File: config.mk
export PLATFORM = ihp-sg13g2
export DESIGN_NAME = fetch_unit_flat
export DESIGN_NICKNAME = d
export VERILOG_FILES = /design/src/rtl/fetch_unit_pkg.sv /design/src/rtl/fetch_unit_if.sv /design/src/rtl/fetch_unit_fifo.sv /design/src/rtl/fetch_unit.sv /design/src/flat_wrapper.sv
export SDC_FILE = /design/constraint.sdc
export NUM_CORES = 1
export LEC_CHECK = 0
export BUFFER_PORTS_ARGS = -buffer_cell sg13g2_buf_2
export CAP_MARGIN = 20
export CORE_MARGIN = 20
export CORE_UTILIZATION = 52
export DETAILED_ROUTE_END_ITERATION = 8
export GPL_TIMING_DRIVEN = 0
export PLACE_DENSITY_LB_ADDON = 0.15
export SLEW_MARGIN = 20
export SYNTH_ARGS = -nofsm -noshare
export SYNTH_HDL_FRONTEND = slang
export SYNTH_SLANG_ARGS = --single-unit
File: constraint.sdc
create_clock -name clk -period 1.24 [get_ports clk]
set_input_delay 0.062 -clock clk [delete_from_list [all_inputs] [get_ports clk]]
set_output_delay 0.062 -clock clk [all_outputs]
set_load 0.02 [all_outputs]
File: src/rtl/fetch_unit_pkg.sv
// Shared types and constants for the instruction fetch stage.
package fetch_unit_pkg;

  localparam logic [31:0] NOP_INST_DEF = 32'h0000_0013;

  typedef enum logic [1:0] {
    IDLE = 2'd0,
    REQ  = 2'd1,
    WAIT = 2'd2
  } fetch_state_e;

  typedef struct packed {
    logic [31:0] pc;
    logic [31:0] inst;
  } fetch_entry_t;

  function automatic logic [31:0] word_align(input logic [31:0] addr);
    return {addr[31:2], 2'b00};
  endfunction

endpackage

File: src/rtl/fetch_unit_if.sv
// Instruction memory request/response bus between fetch (master) and memory (slave).
interface fetch_unit_if;
  logic        imem_req;
  logic [31:0] imem_addr;
  logic        imem_ack;
  logic        imem_rvalid;
  logic [31:0] imem_rdata;

  modport master (output imem_req, imem_addr, input imem_ack, imem_rvalid, imem_rdata);
  modport slave  (input imem_req, imem_addr, output imem_ack, imem_rvalid, imem_rdata);
endinterface

File: src/rtl/fetch_unit_fifo.sv
// Small {pc,inst} buffer between memory responses and the decode-facing output register.
module fetch_fifo
  import fetch_unit_pkg::*;
#(
  parameter int DEPTH = 2,
  parameter int AW    = $clog2(DEPTH)
) (
  input  logic         clk,
  input  logic         rst,
  input  logic         flush,
  input  logic         push,
  input  logic         pop,
  input  fetch_entry_t din,
  output fetch_entry_t dout,
  output logic         full,
  output logic         empty,
  output logic [AW:0]  count
);

  localparam logic [AW:0] DEPTH_C = (AW + 1)'(DEPTH);

  fetch_entry_t   mem_r [DEPTH];
  logic [AW-1:0]  rd_ptr_r;
  logic [AW-1:0]  wr_ptr_r;
  logic [AW:0]    count_r;
  logic           push_ok_s;
  logic           pop_ok_s;

  assign empty     = (count_r == {(AW + 1){1'b0}});
  assign full      = (count_r == DEPTH_C);
  assign pop_ok_s  = pop & ~empty;
  assign push_ok_s = push & (~full | pop_ok_s);
  assign dout      = mem_r[rd_ptr_r];
  assign count     = count_r;

  // entry storage (data only, no reset needed)
  always_ff @(posedge clk) begin
    if (push_ok_s && !flush) begin
      mem_r[wr_ptr_r] <= din;
    end
  end

  // pointers and occupancy
  always_ff @(posedge clk) begin
    if (!rst || flush) begin
      rd_ptr_r <= {AW{1'b0}};
      wr_ptr_r <= {AW{1'b0}};
      count_r  <= {(AW + 1){1'b0}};
    end else begin
      if (push_ok_s) wr_ptr_r <= wr_ptr_r + AW'(1'b1);
      if (pop_ok_s)  rd_ptr_r <= rd_ptr_r + AW'(1'b1);
      case ({push_ok_s, pop_ok_s})
        2'b10:   count_r <= count_r + (AW + 1)'(1'b1);
        2'b01:   count_r <= count_r - (AW + 1)'(1'b1);
        default: count_r <= count_r;
      endcase
    end
  end

endmodule

File: src/rtl/fetch_unit.sv
// IF stage: PC, single-outstanding fetch FSM, epoch-tagged responses and a buffered output register.
module fetch_unit
  import fetch_unit_pkg::*;
#(
  parameter logic [31:0] RESET_PC   = 32'h0000_0000,
  parameter logic [31:0] NOP_INST   = NOP_INST_DEF,
  parameter int          FIFO_DEPTH = 2
) (
  input  logic         clk,
  input  logic         rst,
  input  logic         redirect_valid,
  input  logic [31:0]  redirect_pc,
  input  logic         id_stall,
  fetch_unit_if.master imem,
  output logic [31:0]  if_inst,
  output logic [31:0]  if_pc,
  output logic         if_valid
);

  localparam int CW = $clog2(FIFO_DEPTH) + 1;
  localparam logic [CW-1:0] DEPTH_C = CW'(FIFO_DEPTH);

  fetch_state_e  state_r, state_next_s;
  logic [31:0]   pc_r;
  logic [31:0]   addr_r;
  logic          epoch_r;
  logic          tag_r;
  logic          drop_r;
  logic          enter_req_s;
  logic          resp_ok_s;
  logic          bypass_s;
  logic          push_s;
  logic          pop_s;
  logic          ack_s;
  logic [CW-1:0] cnt_next_s;
  logic [CW-1:0] fifo_count_s;
  logic          fifo_full_s;
  logic          fifo_empty_s;
  fetch_entry_t  fifo_head_s;

  assign imem.imem_req  = (state_r == REQ);
  assign imem.imem_addr = addr_r;
  assign ack_s          = (state_r == REQ) & imem.imem_ack;

  // A response is usable only if no redirect happened since its request was issued
  assign resp_ok_s = (state_r == WAIT) & imem.imem_rvalid & (tag_r == epoch_r) & ~drop_r & ~redirect_valid;
  assign pop_s     = ~redirect_valid & ~id_stall & ~fifo_empty_s;
  assign bypass_s  = ~redirect_valid & ~id_stall & fifo_empty_s & resp_ok_s;
  assign push_s    = resp_ok_s & ~bypass_s;

  fetch_fifo #(.DEPTH(FIFO_DEPTH)) u_fifo (
    .clk   (clk),
    .rst   (rst),
    .flush (redirect_valid),
    .push  (push_s),
    .pop   (pop_s),
    .din   ('{pc: addr_r, inst: imem.imem_rdata}),
    .dout  (fifo_head_s),
    .full  (fifo_full_s),
    .empty (fifo_empty_s),
    .count (fifo_count_s)
  );

  // buffer occupancy after this edge, used to decide back-to-back requests
  always_comb begin
    cnt_next_s = fifo_count_s;
    if (redirect_valid) begin
      cnt_next_s = {CW{1'b0}};
    end else begin
      case ({push_s, pop_s})
        2'b10:   cnt_next_s = fifo_count_s + CW'(1'b1);
        2'b01:   cnt_next_s = fifo_count_s - CW'(1'b1);
        default: cnt_next_s = fifo_count_s;
      endcase
    end
  end

  // fetch FSM next state
  always_comb begin
    state_next_s = state_r;
    enter_req_s  = 1'b0;
    case (state_r)
      IDLE: begin
        if (!fifo_full_s) begin
          state_next_s = REQ;
          enter_req_s  = 1'b1;
        end else begin
          state_next_s = IDLE;
        end
      end
      REQ: begin
        if (imem.imem_ack) state_next_s = WAIT;
        else               state_next_s = REQ;
      end
      WAIT: begin
        if (imem.imem_rvalid && (cnt_next_s < DEPTH_C)) begin
          state_next_s = REQ;
          enter_req_s  = 1'b1;
        end else if (imem.imem_rvalid) begin
          state_next_s = IDLE;
        end else begin
          state_next_s = WAIT;
        end
      end
      default: state_next_s = IDLE;
    endcase
  end

  // PC, epoch and request bookkeeping
  always_ff @(posedge clk) begin
    if (!rst) begin
      state_r <= IDLE;
      pc_r    <= RESET_PC;
      addr_r  <= RESET_PC;
      epoch_r <= 1'b0;
      tag_r   <= 1'b0;
      drop_r  <= 1'b0;
    end else begin
      state_r <= state_next_s;
      if (redirect_valid) begin
        epoch_r <= ~epoch_r;
        pc_r    <= word_align(redirect_pc);
      end else if (ack_s) begin
        pc_r    <= pc_r + 32'd4;
      end
      if (ack_s) tag_r <= epoch_r;
      // a request launched this edge already targets the redirect address
      if (enter_req_s) begin
        addr_r <= redirect_valid ? word_align(redirect_pc) : pc_r;
        drop_r <= 1'b0;
      end else if (redirect_valid && state_r != IDLE) begin
        drop_r <= 1'b1;
      end
    end
  end

  // decode-facing output register with FIFO-empty bypass
  always_ff @(posedge clk) begin
    if (!rst) begin
      if_valid <= 1'b0;
      if_inst  <= NOP_INST;
      if_pc    <= 32'h0000_0000;
    end else if (redirect_valid) begin
      if_valid <= 1'b0;
      if_inst  <= NOP_INST;
    end else if (!id_stall) begin
      if (!fifo_empty_s) begin
        if_valid <= 1'b1;
        if_inst  <= fifo_head_s.inst;
        if_pc    <= fifo_head_s.pc;
      end else if (bypass_s) begin
        if_valid <= 1'b1;
        if_inst  <= imem.imem_rdata;
        if_pc    <= addr_r;
      end else begin
        if_valid <= 1'b0;
        if_inst  <= NOP_INST;
      end
    end
  end

endmodule
File: src/flat_wrapper.sv
// flat-port wrapper written by rule: the top's interface ports become plain ports
module fetch_unit_flat import fetch_unit_pkg::*;
#(
  parameter logic [31:0] RESET_PC   = 32'h0000_0000,
  parameter logic [31:0] NOP_INST   = NOP_INST_DEF,
  parameter int          FIFO_DEPTH = 2
)
  (clk, rst, redirect_valid, redirect_pc, id_stall, if_inst, if_pc, if_valid, imem_imem_req, imem_imem_addr, imem_imem_ack, imem_imem_rvalid, imem_imem_rdata);
  fetch_unit_if imem_i ();
  input  logic clk;
  input  logic rst;
  input  logic redirect_valid;
  input  logic [31:0] redirect_pc;
  input  logic id_stall;
  output logic [31:0] if_inst;
  output logic [31:0] if_pc;
  output logic if_valid;
  output wire logic [$bits(imem_i.imem_req)-1:0] imem_imem_req;
  output wire logic [$bits(imem_i.imem_addr)-1:0] imem_imem_addr;
  input wire logic [$bits(imem_i.imem_ack)-1:0] imem_imem_ack;
  input wire logic [$bits(imem_i.imem_rvalid)-1:0] imem_imem_rvalid;
  input wire logic [$bits(imem_i.imem_rdata)-1:0] imem_imem_rdata;
  assign imem_imem_req = imem_i.imem_req;
  assign imem_imem_addr = imem_i.imem_addr;
  assign imem_i.imem_ack = imem_imem_ack;
  assign imem_i.imem_rvalid = imem_imem_rvalid;
  assign imem_i.imem_rdata = imem_imem_rdata;
  fetch_unit #(.RESET_PC(RESET_PC), .NOP_INST(NOP_INST), .FIFO_DEPTH(FIFO_DEPTH)) u_core (.clk(clk), .rst(rst), .redirect_valid(redirect_valid), .redirect_pc(redirect_pc), .id_stall(id_stall), .imem(imem_i), .if_inst(if_inst), .if_pc(if_pc), .if_valid(if_valid));
endmodule
## Word-level counts from Yosys, hierarchy flattened

Memory sizes are Yosys's and may differ from the RTL's. A register that Yosys moved wholly into a read port is not among the register bits.
Cells that the tools add are included.

| operators by class | value |
|---|---|
| add/subtract/negate cells | 5 |
| mux-type cells | 24 |
| reduce and logical (&&, ||, !) cells | 14 |
| order comparisons | 1 |
| bitwise operators | 21 |
| eq/ne operators | 9 |

Operators with widths:

| cell | count |
|---|---|
| 32-bit 2-to-1 mux | 7 |
| 32-bit by 3-bit adder with 32-bit output (second input constant) | 1 |
| 1-bit AND | 12 |
| 1-bit 2-to-1 mux | 9 |
| 2-bit equality test (second input constant) | 4 |
| 2-bit 2-to-1 mux | 4 |
| 1-bit NOT | 8 |
| 2-bit one-hot mux with 2 select lines | 2 |
| 2-bit by 1-bit equality test with 1-bit output (second input constant) | 3 |
| 2-bit one-hot mux with 3 select lines | 1 |
| 2-bit nonzero test | 3 |
| 2-bit logical NOT | 2 |
| 2-bit OR reduction | 2 |
| 1-bit logical AND | 3 |
| 3-bit AND reduction | 1 |
| 1-bit adder (second input constant) | 2 |
| 2-bit by 1-bit adder with 2-bit output (second input constant) | 1 |
| 1-bit logical NOT | 2 |
| 2-bit < comparator (second input constant) | 1 |
| 2-bit by 1-bit inequality test with 1-bit output (second input constant) | 1 |
| 1-bit one-hot mux with 2 select lines | 1 |
| 2-bit by 1-bit subtractor with 2-bit output (second input constant) | 1 |
| 1-bit equality test | 1 |
| 1-bit logical OR | 1 |
| 1-bit OR | 1 |

| storage, ports and cells | value |
|---|---|
| bits in writable memories | 128 |
| logic and storage cells | 88 |
| memories kept | 1 |
| register bits | 138 |
| output and inout port bits | 98 |

Memories:

| memory | depth | width | rd ports | clocked after Yosys merged registers in | wr ports | line | text |
|---|---|---|---|---|---|---|---|
| u_core.u_fifo.mem_r | 2 | 64 | 1 | 1 | 1 | fetch_unit_fifo.sv:22 | `fetch_entry_t mem_r [DEPTH];` |

## Depth between registers and ports, before layout

Gate-level depths: netlist of run 1.

| logic depth | value |
|---|---|
| depth in word-level cells | 16 |
| mapped depth | 10 |

## Cells and area by module

From an unflattened synthesis of run 1, not the netlist that was laid out.

| second synthesis, totals | value |
|---|---|
| cells, all modules | 1179 |
| area, all modules | 23768.5 µm² |

By module, submodules not included:

| module | times used | sequential area each (µm²) | cells an instance | area an instance (µm²) |
|---|---|---|---|---|
| fetch_unit | 1 | 6368.5 | 801 | 12769.6 |
| fetch_fifo | 1 | 6515.5 | 378 | 10998.9 |

## Least setup slack after synthesis of run 1

OpenSTA, ideal clock, no wires.

| timing path | value |
|---|---|
| path type | reg-to-reg |
| from | reg u_core.state_r[1] |
| to | reg u_core.addr_r[23] (netlist: u_core.imem.imem_addr[23]) |
| buffers on the path | 3 |
| arrival | 1.220 ns |
| slack | -0.116 ns |
| stages on the path, launching flop included | 10 |
| path through | dfrbpq_1 nor2b_2 and4_1 buf_8 mux2_2 and3_1 o21ai_1 buf_4 buf_16 a221oi_1 |

| between the ends | value |
|---|---|
| longest elaborated chain between the ends | 15 |

Ends and longest elaborated chain:

| element | line | text |
|---|---|---|
| start, declared | fetch_unit.sv:23 | `fetch_state_e state_r, state_next_s;` |
| start signal, assigned | fetch_unit.sv:119 | `state_r <= state_next_s;` |
| 2-bit equality test | fetch_unit.sv:46, fetch_unit.sv:82 |  |
| 1-bit AND (4 in a row) | fetch_unit.sv:46 | `assign resp_ok_s = (state_r == WAIT) & imem.imem_rvalid & (tag_r == epoch_r) & ~drop_r & ~redirect_valid;` |
| 1-bit AND | fetch_unit.sv:48 | `assign bypass_s = ~redirect_valid & ~id_stall & fifo_empty_s & resp_ok_s;` |
| 1-bit NOT | fetch_unit.sv:49 | `assign push_s = resp_ok_s & ~bypass_s;` |
| 1-bit AND | fetch_unit.sv:49 |  |
| 2-bit by 1-bit equality test with 1-bit output / 2-bit equality test (equally long branches) | fetch_unit.sv:70 | `case ({push_s, pop_s})` |
| 2-bit one-hot mux with 2 select lines | fetch_unit.sv:70 |  |
| 2-bit 2-to-1 mux | fetch_unit.sv:67 | `if (redirect_valid) begin` |
| 2-bit < comparator | fetch_unit.sv:96 | `if (imem.imem_rvalid && (cnt_next_s < DEPTH_C)) begin` |
| 1-bit logical AND | fetch_unit.sv:96 |  |
| 1-bit 2-to-1 mux | fetch_unit.sv:96 |  |
| 1-bit one-hot mux with 2 select lines (*) | fetch_unit.sv:82 | `case (state_r)` |
| end signal, assigned | fetch_unit.sv:129 | `addr_r <= redirect_valid ? word_align(redirect_pc) : pc_r;` |
| end, declared | fetch_unit.sv:25 | `logic [31:0] addr_r;` |

Mark *: on every way between the ends. The rest lies on a longest branch, timed or not.
A chain may end at the register's enable or synchronous reset.

## Worst setup path in the final report of run 1

| timing path | value |
|---|---|
| from | reg u_core.state_r[1] |
| to | reg u_core.addr_r[9] (netlist: u_core.imem.imem_addr[9]) |

The elaborated chain is that of the path after synthesis.

==> results.py, run 1 <==
metrics = {
    "sta": {
        "clock.fmax_ghz": 0.686,
        "drv_fanout": 0,
        "post-route-period-util": 1.18,
        "final-max-slew-violation-count": 0,
        "worstMarginPinSlew_ns": 0.328,
        "final-setup-viol-count": 240,
        "fin_ws_ns": -0.219,
        "fin_skew_ns": 0.00982,
        "hold_viol_final": 0,
        "tns_ns": -29.07,
        "min_period_ns": 1.46,
        "maxSlewHeadroom": 0.869,
        "rsz0062_at_grt": "yes",
    },
    "placement": {
        "place_area_um2": 26600,
        "io_buffers": 158,
        "dp_hpwl_um": 38800,
        "dp.cells": 1638,
        "place_congestion": 0.506,
    },
    "finish": {
        "utilization": 0.787,
        "layout.cells.non_filler": 1804,
        "fillers": 1557,
        "antennaDiodeCount": 0,
        "seqCellArea_um2": 12600,
        "fin_nets": 1867,
        "drive_gt1_frac": 0.287,
        "multi_input_area_um2": 9400,
        "fin_area_um2": 33500,
        "area_delta_synth_final_pct": 47.6,
    },
    "synthesis": {
        "synth_area_per_cell_um2": 19.9,
        "ys.flop_type": "dfrbpq_1",
        "ys_seq_elements": 257,
        "ys_seq_area_frac": 0.554,
        "yosys.cell_types.count": 33,
        "syn_inst": 1141,
        "yosysWarnings": 1,
        "synth_area_um2": 22700,
    },
    "min_path": {
        "worstHoldPathCells": 4,
        "worstHoldStart": "redirect_pc[12]",
        "worstHoldPathType": "in -> reg",
        "holdPathEnd": "u_core.pc_r[12]$_SDFFE_PN0P_",
    },
    "drt": {
        "routedWlPerCell_um": 31.2,
        "dr.pass1.iters": 4,
        "drt-initial-drc-count": 635,
        "via_per_inst": 5.86,
        "route.detailed.drc": 0,
        "ant_nets": 0,
        "via_count": 10600,
        "drt_wl_total_um": 56300,
    },
    "pwr": {
        "power.total_mw": 22.2,
        "power.density_nw_per_um2": 662,
        "p_leak_nw": 910,
        "ir_worst_vdd_mv": 17.7,
    },
    "global_route": {
        "antenna_found_initial": 0,
        "grt_pass1_vias": 10800,
        "grt_pass1_wl_um": 81500,
        "grt-ovfl-total": 0,
        "grt_max_degree": 9,
        "grtUsageTotal": 0.115,
    },
    "cts": {
        "cts.htree.levels": 3,
        "cts.reportedPaths.clkPinSlew_ns": 0.03,
        "cts_root_buf": "buf_8",
        "clk_path_buf_depth": 3,
        "clock-sinks": 257,
        "numCtsBuffers": 42,
        "cts_tree": "done",
        "clock_latency_ns": 0.31,
    },
    "floorplan": {
        "core_area_um2": 42600,
        "ios": 168,
        "dieArea_um2": 62000,
        "rows": 54,
        "start_util": 0.533,
        "tap_cells": 0,
        "dieHeight_um": 249,
        "dieWidth_um": 249,
    },
    "critical_path": {
        "r2r_end": "u_core.imem.imem_addr[9]$_SDFFE_PN0P_",
        "worstSetupEndpointType": "flop",
        "r2r-start": "u_core.state_r[1]$_SDFF_PN0_",
        "reg2reg_depth": 8,
        "path_class": "reg -> reg",
        "worstPathArrival_ns": 1.61,
        "required_ns": 1.39,
        "regToRegSetupSlack_ns": -0.22,
        "path_max_fanout": 8,
        "critPathLaunchType": "flop",
    },
    "run_status": {
        "violations": "setup timing",
        "status": "finished with violations",
    },
    "run": {
        "maxCapViolations": 0,
    },
}
==> where the power goes <==
part | total [mW] | switching [mW] | internal, mW
clock | 7.95 | 2.63 | 5.32
combinational | 2.02 | 1.00 | 1.01
sequential | 12.2 | 0.251 | 12.0
total | 22.2 | 3.89 | 18.3
==> cell type report <==
type	instances	share of cell area
sequential	257	0.376
multi-input combinational	743	0.280
timing repair buffer	372	0.180
clock buffer	50	0.0618
tie	261	0.0565
buffer	81	0.0390
inverter	39	0.00639
clock inverter	1	0.000162
==> sequential cells by signal, summed over array words and instances (netlist names), named ones only <==
signal / count
u_core.u_fifo.mem_r: 124
u_core.if_inst: 32
u_core.if_pc: 30
u_core.imem.imem_addr: 30
u_core.pc_r: 30
u_core.state_r: 2
u_core.u_fifo.count: 2
u_core.drop_r: 1
u_core.epoch_r: 1
u_core.if_valid: 1
u_core.tag_r: 1
u_core.u_fifo.rd_ptr_r: 1
u_core.u_fifo.wr_ptr_r: 1
==> cells in the final DEF, fill, tap and decap left out, types with 2 or more instances in the layout <==
master,count
dlygate4sd3_1,50
nand4_1,14
and4_1,7
a21oi_1,63
nand2_1,36
xor2_1,22
buf_4,10
dfrbpq_2,12
tiehi,257
buf_1,106
nor2_2,48
o21ai_1,30
nor3_1,2
mux2_1,195
or2_1,13
inv_1,39
nor2b_2,2
a21oi_2,67
buf_2,180
and2_1,14
nand2_2,34
nor2_1,72
and3_1,14
and4_2,2
nor2b_1,2
tielo,4
a221oi_1,33
xnor2_1,10
buf_16,107
a22oi_1,29
nand3_1,12
dfrbpq_1,245
nand2b_1,17
buf_8,50
==> critical path, cell delays in order, from the launching register on <==
cell and delay [ns]:
dfrbpq_2 0.19, nor2b_2 0.13, and4_2 0.23, mux2_2 0.21, a21oi_2 0.10, nor2_2 0.11, buf_8 0.11, buf_16 0.07
a221oi_1 0.16
==> repair_timing <==
| action | CTS | global route |
|---|---|---|
| gates resized for setup | 315 | 146 |
| setup endpoints to repair | 248 | 250 |
| hold buffers | 48 | 2 |
| setup buffers | 69 | 27 |
| pin swaps | 47 | 76 |
| cloned | 0 | 0 |
| hold endpoints to repair | 109 | 2 |
==> worst max-delay path by stage <==
stage               cells after the start                           startpoint  slack (ns)                                endpoint
floorplan                               9         u_core.state_r[1]$_SDFF_PN0_       -0.06  u_core.imem.imem_addr[23]$_SDFFE_PN0P_
global placement                        8         u_core.state_r[1]$_SDFF_PN0_       -0.24  u_core.imem.imem_addr[24]$_SDFFE_PN0P_
detailed placement                     13  u_core.u_fifo.count[0]$_SDFFE_PP0P_       -0.60           u_core.if_pc[19]$_SDFFE_PN0P_
CTS                                    10         u_core.state_r[0]$_SDFF_PN0_       -0.22  u_core.imem.imem_addr[23]$_SDFFE_PN0P_
global route                            8         u_core.state_r[1]$_SDFF_PN0_       -0.32  u_core.imem.imem_addr[20]$_SDFFE_PN0P_
finish                                  8         u_core.state_r[1]$_SDFF_PN0_       -0.22   u_core.imem.imem_addr[9]$_SDFFE_PN0P_
==> per-stage QoR <==
| step | hold slack, ns | worst slack, ns |
|---|---|---|
| finish | 0.0171 | -0.219 |
| global route | 0.00479 | -0.322 |
| CTS | 0.000289 | -0.222 |
| detailed placement | 0.254 | -0.604 |
| global placement | 0.251 | -0.237 |
| floorplan | 0.172 | -0.0639 |
==> metal layers <==
metal / global-route usage / wire (um) / vias up
Metal1: - / - / 5261
Metal4: 0.00353 / 2470 / 4
Metal3: 0.166 / 22600 / 337
Metal2: 0.305 / 31100 / 4969
Metal5: 0 / 34 / -
==> kinds of logic (layout without fill, tap and decap cells) <==
group,Yosys count,in the layout,synth area share
AND/OR/NAND/NOR,293,293,0.108
flip-flops,257,257,0.554
AO/OA/AOI/OAI,222,222,0.0991
multiplexers,196,196,0.157
buffers and inverters,139,543,0.0605
XOR/XNOR,32,32,0.0204
other,2,261,0.000639
==> synthesized netlist by cell type, types with 2 or more instances <==
| master | instances | area (um^2) |
|---|---|---|
| and4_1 | 9 | 131 |
| buf_4 | 12 | 174 |
| o21ai_1 | 30 | 272 |
| buf_2 | 12 | 109 |
| nor3_1 | 3 | 27.2 |
| a22oi_1 | 29 | 315 |
| dfrbpq_1 | 257 | 12600 |
| and2_1 | 15 | 136 |
| xor2_1 | 22 | 319 |
| nand2b_1 | 17 | 154 |
| and3_1 | 14 | 178 |
| mux2_1 | 195 | 3540 |
| nor2b_1 | 3 | 27.2 |
| buf_16 | 3 | 136 |
| nor2_1 | 118 | 856 |
| a21oi_1 | 129 | 1170 |
| nand4_1 | 14 | 152 |
| nand3_1 | 12 | 109 |
| a221oi_1 | 33 | 479 |
| nor2_2 | 2 | 21.8 |
| nand2_1 | 70 | 508 |
| inv_1 | 39 | 212 |
| buf_8 | 13 | 307 |
| or2_1 | 13 | 118 |
| buf_1 | 60 | 435 |
| xnor2_1 | 10 | 145 |
Power figures use the tool's default switching activity.
==> run 2: changes to the inputs <==
--- a/config.mk
+++ b/config.mk
@@ -5,11 +5,11 @@
 export SDC_FILE = /design/constraint.sdc
 export NUM_CORES = 1
 export LEC_CHECK = 0
-export BUFFER_PORTS_ARGS = -buffer_cell sg13g2_buf_2
 export CAP_MARGIN = 20
 export CORE_MARGIN = 20
-export CORE_UTILIZATION = 52
+export CORE_UTILIZATION = 56
 export DETAILED_ROUTE_END_ITERATION = 8
+export DONT_BUFFER_PORTS = 1
 export GPL_TIMING_DRIVEN = 0
 export PLACE_DENSITY_LB_ADDON = 0.15
 export SLEW_MARGIN = 20
==> run 2 against run 1 <==
The run still ends with setup timing unresolved. Critical path depth increased by 5. Utilization increased by 2.9 points. First-iteration DRC count decreased by 6.0%. Register-to-register slack got worse by 0.07 ns. Clock-buffer cell count unchanged. Fmax decreased by 4.7%. Final cell count decreased by 7.2%. Sequential share of layout area increased by 1.5 points. Worst setup slack got worse by 0.072 ns. Global-route usage increased by 0.33 points. Critical path type unchanged. Largest cell class unchanged. Highest routed layer unchanged.
==> results.py, run 2 (synthesized netlist as in run 1, its figures left out) <==
metrics = {
    "floorplan": {
        "dieArea_um2": 58300,
        "dieWidth_um": 241,
        "core_area_um2": 39500,
        "ios": 168,
        "dieHeight_um": 241,
        "rows": 52,
        "tap_cells": 0,
        "start_util": 0.575,
    },
    "critical_path": {
        "crit_top_cell": "buf_8",
        "path_max_fanout": 8,
        "critPathLaunchType": "flop",
        "critical-path-max-stage-delay_ns": 0.19,
        "crit_slowest_cell": "dfrbpq_2",
        "worstSetupEndpointType": "flop",
        "required_ns": 1.42,
        "cp_num_buf_inv": 8,
        "path_class": "reg -> reg",
        "worstPathArrival_ns": 1.71,
        "cp_top_family": "buffers and inverters",
        "crit_chain": "xnor2_1 > buf_1 > nand4_1 > buf_4 > buf_1 > buf_8 > nor4_2 > buf_4 > buf_8 > buf_8 > buf_8 > nand2_2 > a21oi_2",
    },
    "finish": {
        "largest_register": "u_core.u_fifo.mem_r",
        "area_delta_synth_final_pct": 42.0,
        "multi_input_area_um2": 9300,
        "fin_nets": 1738,
        "top_regs": "u_core.u_fifo.mem_r: 124 flops, u_core.if_inst: 32 flops",
        "seqCellArea_um2": 12600,
        "largest_reg_flops": 124,
        "layout.cells.non_filler": 1675,
        "fillers": 1325,
        "drive_gt1_frac": 0.205,
        "antennaDiodeCount": 0,
        "fin_area_um2": 32300,
        "most-common-layout-cells": "tiehi (257), dfrbpq_1 (248), mux2_1 (195)",
        "layout_commonest_cell": "tiehi",
    },
    "drt": {
        "dr.pass1.iters": 4,
        "drt_wl_total_um": 54200,
        "via_per_inst": 6.07,
        "route.detailed.drc": 0,
        "via_count": 10200,
        "routedWlPerCell_um": 32.3,
        "drt-initial-drc-count": 597,
        "ant_nets": 0,
    },
    "sta": {
        "worstMarginPinSlew_ns": 0.278,
        "drv_fanout": 0,
        "final-max-slew-violation-count": 0,
        "clock.fmax_ghz": 0.653,
        "final-setup-viol-count": 244,
        "whs_ns": 0.0205,
        "fin_ws_ns": -0.291,
        "maxSlewHeadroom": 0.889,
        "post-route-period-util": 1.23,
        "hold_viol_final": 0,
        "fin_skew_ns": 0.0109,
        "min_period_ns": 1.53,
        "rsz0062_at_grt": "yes",
    },
    "pwr": {
        "p_leak_nw": 786,
        "ir_worst_vdd_mv": 20.8,
        "power.density_nw_per_um2": 683,
    },
    "global_route": {
        "grt_max_degree": 9,
        "grt_pass1_vias": 10300,
        "grt-ovfl-total": 0,
        "grtUsageTotal": 0.118,
        "grt_pass1_wl_um": 78900,
        "antenna_found_initial": 0,
    },
    "cts": {
        "numCtsBuffers": 42,
        "cts_tree": "done",
        "clock_latency_ns": 0.31,
        "clk_path_buf_depth": 3,
        "cts_root_buf": "buf_8",
        "cts.htree.levels": 3,
        "cts.reportedPaths.clkPinSlew_ns": 0.03,
        "clock-sinks": 257,
    },
    "run": {
        "maxCapViolations": 0,
    },
    "placement": {
        "place_congestion": 0.518,
        "place_area_um2": 25200,
        "dp.cells": 1479,
        "io_buffers": 0,
        "dp_hpwl_um": 37500,
    },
    "run_status": {
        "status": "finished with violations",
        "violations": "setup timing",
    },
    "min_path": {
        "worstHoldPathType": "in -> reg",
    },
}
==> run 2: cell count changes in the layout (fill, tap and decap cells not counted), sizes merged <==
cell	previous run	this run
buf	453	310
dlygate4sd3	50	64
==> run 2: metal layers <==
| metal | vias up | routed length (um) | GRT usage |
|---|---|---|---|
| Metal3 | 340 | 21500 | 0.170 |
| Metal2 | 4821 | 30000 | 0.313 |
| Metal1 | 5011 | - | - |
| Metal4 | 3 | 2610 | 0.00503 |
| Metal5 | - | 32 | 0 |
==> run 2: worst paths after layout <==
| kind | from | end | slack [ns] | cells after the start |
|---|---|---|---|---|
| max | u_core.tag_r$_SDFFE_PN0P_ | u_core.if_inst[21]$_SDFFE_PP0N_ | -0.29 | 13 |
| min | redirect_pc[21] | u_core.imem.imem_addr[21]$_SDFFE_PN0P_ | 0.02 | 3 |
| max reg2reg | u_core.tag_r$_SDFFE_PN0P_ | u_core.if_inst[21]$_SDFFE_PP0N_ | -0.29 | 13 |
| min reg2reg | u_core.u_fifo.mem_r[0][30]$_DFFE_PP_ | u_core.u_fifo.mem_r[0][30]$_DFFE_PP_ | 0.31 | 1 |
==> run 2: per-stage QoR <==
step / power, mW / setup slack [ns] / utilization / TNS (ns)
final: 22.0 / -0.291 / 0.816 / -44.70
after global routing: 22.5 / -0.350 / 0.816 / -59.31
after CTS: 21.8 / -0.242 / 0.786 / -30.31
after detailed placement: 13.7 / -0.618 / 0.637 / -85.43
after global placement: 13.6 / -0.238 / 0.623 / -31.10
after floorplan: 13.3 / -0.0639 / - / -1.83
==> run 2: final cells by class <==
| type | instances | area share |
|---|---|---|
| Sequential cell | 257 | 0.391 |
| Multi-Input combinational cell | 743 | 0.288 |
| Timing Repair Buffer | 239 | 0.148 |
| Clock buffer | 50 | 0.0642 |
| Tie cell | 261 | 0.0587 |
| Buffer | 85 | 0.0433 |
| Inverter | 39 | 0.00664 |
| Clock inverter | 1 | 0.000169 |
==> run 2: what timing repair did <==
item / in CTS / in global routing
setup buffers: 77 / 29
hold buffers: 64 / 0
gates cloned: 1 / 0
pin swaps: 37 / 74
endpoints found under the hold margin: 130 / 0
gates resized for setup: 251 / 185
endpoints found under the setup margin: 247 / 246
==> run 2: worst register-to-register path, stage delays in order, from the launching register on <==
cell,delay [ns]
dfrbpq_2,0.19
xnor2_1,0.11
buf_1,0.10
nand4_1,0.11
buf_4,0.10
buf_1,0.08
buf_8,0.08
nor4_2,0.10
buf_4,0.16
buf_8,0.09
buf_8,0.07
buf_8,0.08
nand2_2,0.07
a21oi_2,0.08
==> run 2: where the power goes <==
part / internal, mW / switching (mW)
sequential: 12.0 / 0.347
combinational: 0.930 / 0.860
clock: 5.32 / 2.61
total: 18.2 / 3.81
==> run 3: changes to the inputs <==
--- a/config.mk
+++ b/config.mk
@@ -8,6 +8,7 @@
 export CAP_MARGIN = 20
 export CORE_MARGIN = 20
 export CORE_UTILIZATION = 56
+export CTS_BUF_LIST = sg13g2_buf_16
 export DETAILED_ROUTE_END_ITERATION = 8
 export DONT_BUFFER_PORTS = 1
 export GPL_TIMING_DRIVEN = 0
==> run 3 against run 2 <==
Final cell count shrank 0.36%. The flow still finishes with violations (setup timing). Combinational power fell by 3%. Sequential share of layout area rose by 0.73 points.
==> results.py, run 3 (synthesized netlist as in run 1, its figures left out) <==
metrics = {
    "drt": {
        "routed-wl-metal4_um": 2670,
        "ant_nets": 0,
        "wl_metal3_um": 21300,
        "via_count": 10100,
        "wirelength_metal2_um": 29200,
        "via_per_inst": 6.02,
        "drt_wl_total_um": 53200,
        "routedWlPerCell_um": 31.9,
        "dr.pass1.iters": 5,
        "drt-initial-drc-count": 647,
        "route.detailed.drc": 0,
    },
    "critical_path": {
        "crit_slowest_cell": "and4_1",
        "required_ns": 1.34,
        "cp_top_family": "simple AND/OR/NAND/NOR gates",
        "path_max_fanout": 8,
        "crit_chain": "xnor2_1 > and4_1 > mux2_2 > a21oi_2 > nor2_2 > buf_8 > buf_8 > buf_8 > a221oi_1",
        "critPathLaunchType": "flop",
        "critical-path-max-stage-delay_ns": 0.23,
        "cp_num_buf_inv": 3,
        "worstSetupEndpointType": "flop",
        "path_class": "reg -> reg",
        "crit_top_cell": "buf_8",
        "worstPathArrival_ns": 1.63,
    },
    "sta": {
        "final-setup-viol-count": 247,
        "min_period_ns": 1.53,
        "post-route-period-util": 1.23,
        "maxSlewHeadroom": 0.891,
        "worstMarginPinSlew_ns": 0.273,
        "fin_ws_ns": -0.290,
        "tns_ns": -48.43,
        "final-max-slew-violation-count": 0,
        "clock.fmax_ghz": 0.654,
        "hold_viol_final": 0,
        "rsz0062_at_grt": "yes",
        "whs_ns": 0.0683,
        "fin_skew_ns": 0.00573,
        "drv_fanout": 0,
    },
    "floorplan": {
        "ios": 168,
        "rows": 52,
        "dieArea_um2": 58300,
        "dieWidth_um": 241,
        "tap_cells": 0,
        "start_util": 0.575,
        "dieHeight_um": 241,
        "core_area_um2": 39500,
    },
    "run": {
        "maxCapViolations": 0,
    },
    "placement": {
        "dp_hpwl_um": 37500,
        "place_congestion": 0.518,
        "dp.cells": 1479,
        "io_buffers": 0,
        "place_area_um2": 25200,
    },
    "finish": {
        "most-common-layout-cells": "tiehi (257), dfrbpq_1 (246), mux2_1 (195)",
        "fin_area_um2": 31700,
        "fin_nets": 1732,
        "area_delta_synth_final_pct": 39.4,
        "layout.cells.non_filler": 1669,
        "drive_gt1_frac": 0.164,
        "largest_reg_flops": 124,
        "antennaDiodeCount": 0,
        "fillers": 1394,
        "layout_commonest_cell": "tiehi",
        "largest_register": "u_core.u_fifo.mem_r",
        "top_regs": "u_core.u_fifo.mem_r: 124 flops, u_core.if_inst: 32 flops",
    },
    "cts": {
        "cts.htree.levels": 3,
        "cts.reportedPaths.clkPinSlew_ns": 0.02,
        "numCtsBuffers": 42,
        "clock-sinks": 257,
        "clock_latency_ns": 0.26,
        "cts_root_buf": "buf_16",
        "cts_tree": "done",
        "clk_path_buf_depth": 3,
    },
    "pwr": {
        "p_leak_nw": 802,
        "power.total_mw": 22.6,
        "ir_worst_vdd_mv": 14.0,
        "power.density_nw_per_um2": 714,
    },
    "global_route": {
        "grt_pass1_vias": 10300,
        "metal2_usage": 0.316,
        "grtUsageTotal": 0.119,
        "metal3_usage": 0.171,
        "grt-ovfl-total": 0,
        "antenna_found_initial": 0,
        "busiest_layer": "Metal2",
        "grt_pass1_wl_um": 79300,
        "gr-usage-metal4": 0.00615,
        "grt_max_degree": 9,
    },
    "run_status": {
        "violations": "setup timing",
        "status": "finished with violations",
    },
    "min_path": {
        "worstHoldPathType": "in -> reg",
    },
}
[run 3: metal layers]
layer	part of all wire	vias to the layer above
Metal4	0.050	9
Metal2	0.55	4685
Metal3	0.40	359
Metal1	-	4999
Metal5	0.00094	-
[run 3: final timing paths]
path | slack [ns] | from | to | cells after the start
worst min-delay path | 0.07 | redirect_pc[25] | u_core.imem.imem_addr[25]$_SDFFE_PN0P_ | 4
worst max-delay path | -0.29 | u_core.tag_r$_SDFFE_PN0P_ | u_core.imem.imem_addr[24]$_SDFFE_PN0P_ | 9
worst min register to register | 0.31 | u_core.drop_r$_SDFFE_PP0P_ | u_core.drop_r$_SDFFE_PP0P_ | 2
worst max register to register | -0.29 | u_core.tag_r$_SDFFE_PN0P_ | u_core.imem.imem_addr[24]$_SDFFE_PN0P_ | 9
[run 3: through the flow]
| step | setup slack (ns) | util |
|---|---|---|
| 2_1_floorplan | -0.0639 | - |
| 3_3_place_gp | -0.238 | 0.623 |
| 3_5_place_dp | -0.618 | 0.637 |
| 4_1_cts | -0.255 | 0.795 |
| 5_1_grt | -0.380 | 0.801 |
| 6_report | -0.290 | 0.801 |
[run 3: worst reg2reg max path, delay by kind of cell (launching register included)]
kind | cells | stage delay [ns]
and+or+nand+nor | 2 | 0.31
AOI/OAI and AO/OA | 2 | 0.30
buffers and inverters | 3 | 0.25
muxes | 1 | 0.22
DFF | 1 | 0.19
xor gates and xnor gates | 1 | 0.11
[run 3: layout make-up]
cell class	instances	area, um^2	area share
Inverter	39	212	0.00670
Timing Repair Buffer	229	4130	0.130
Clock buffer	50	2270	0.0716
Clock inverter	1	5.44	0.000172
Tie cell	261	1890	0.0598
Buffer	89	1520	0.0480
Multi-Input combinational cell	743	9030	0.285
Sequential cell	257	12600	0.398
[run 3: what timing repair did]
item	in CTS	in global routing
endpoints found under the setup margin	247	248
gates cloned	1	0
gates resized for setup	286	44
endpoints found under the hold margin	128	0
hold buffers	64	0
pin swaps	37	27
setup buffers	82	5
[run 3: power breakdown]
group          switching (mW)  internal, mW
combinational           0.842         0.896
sequential              0.348          12.0
clock                    2.68          5.86
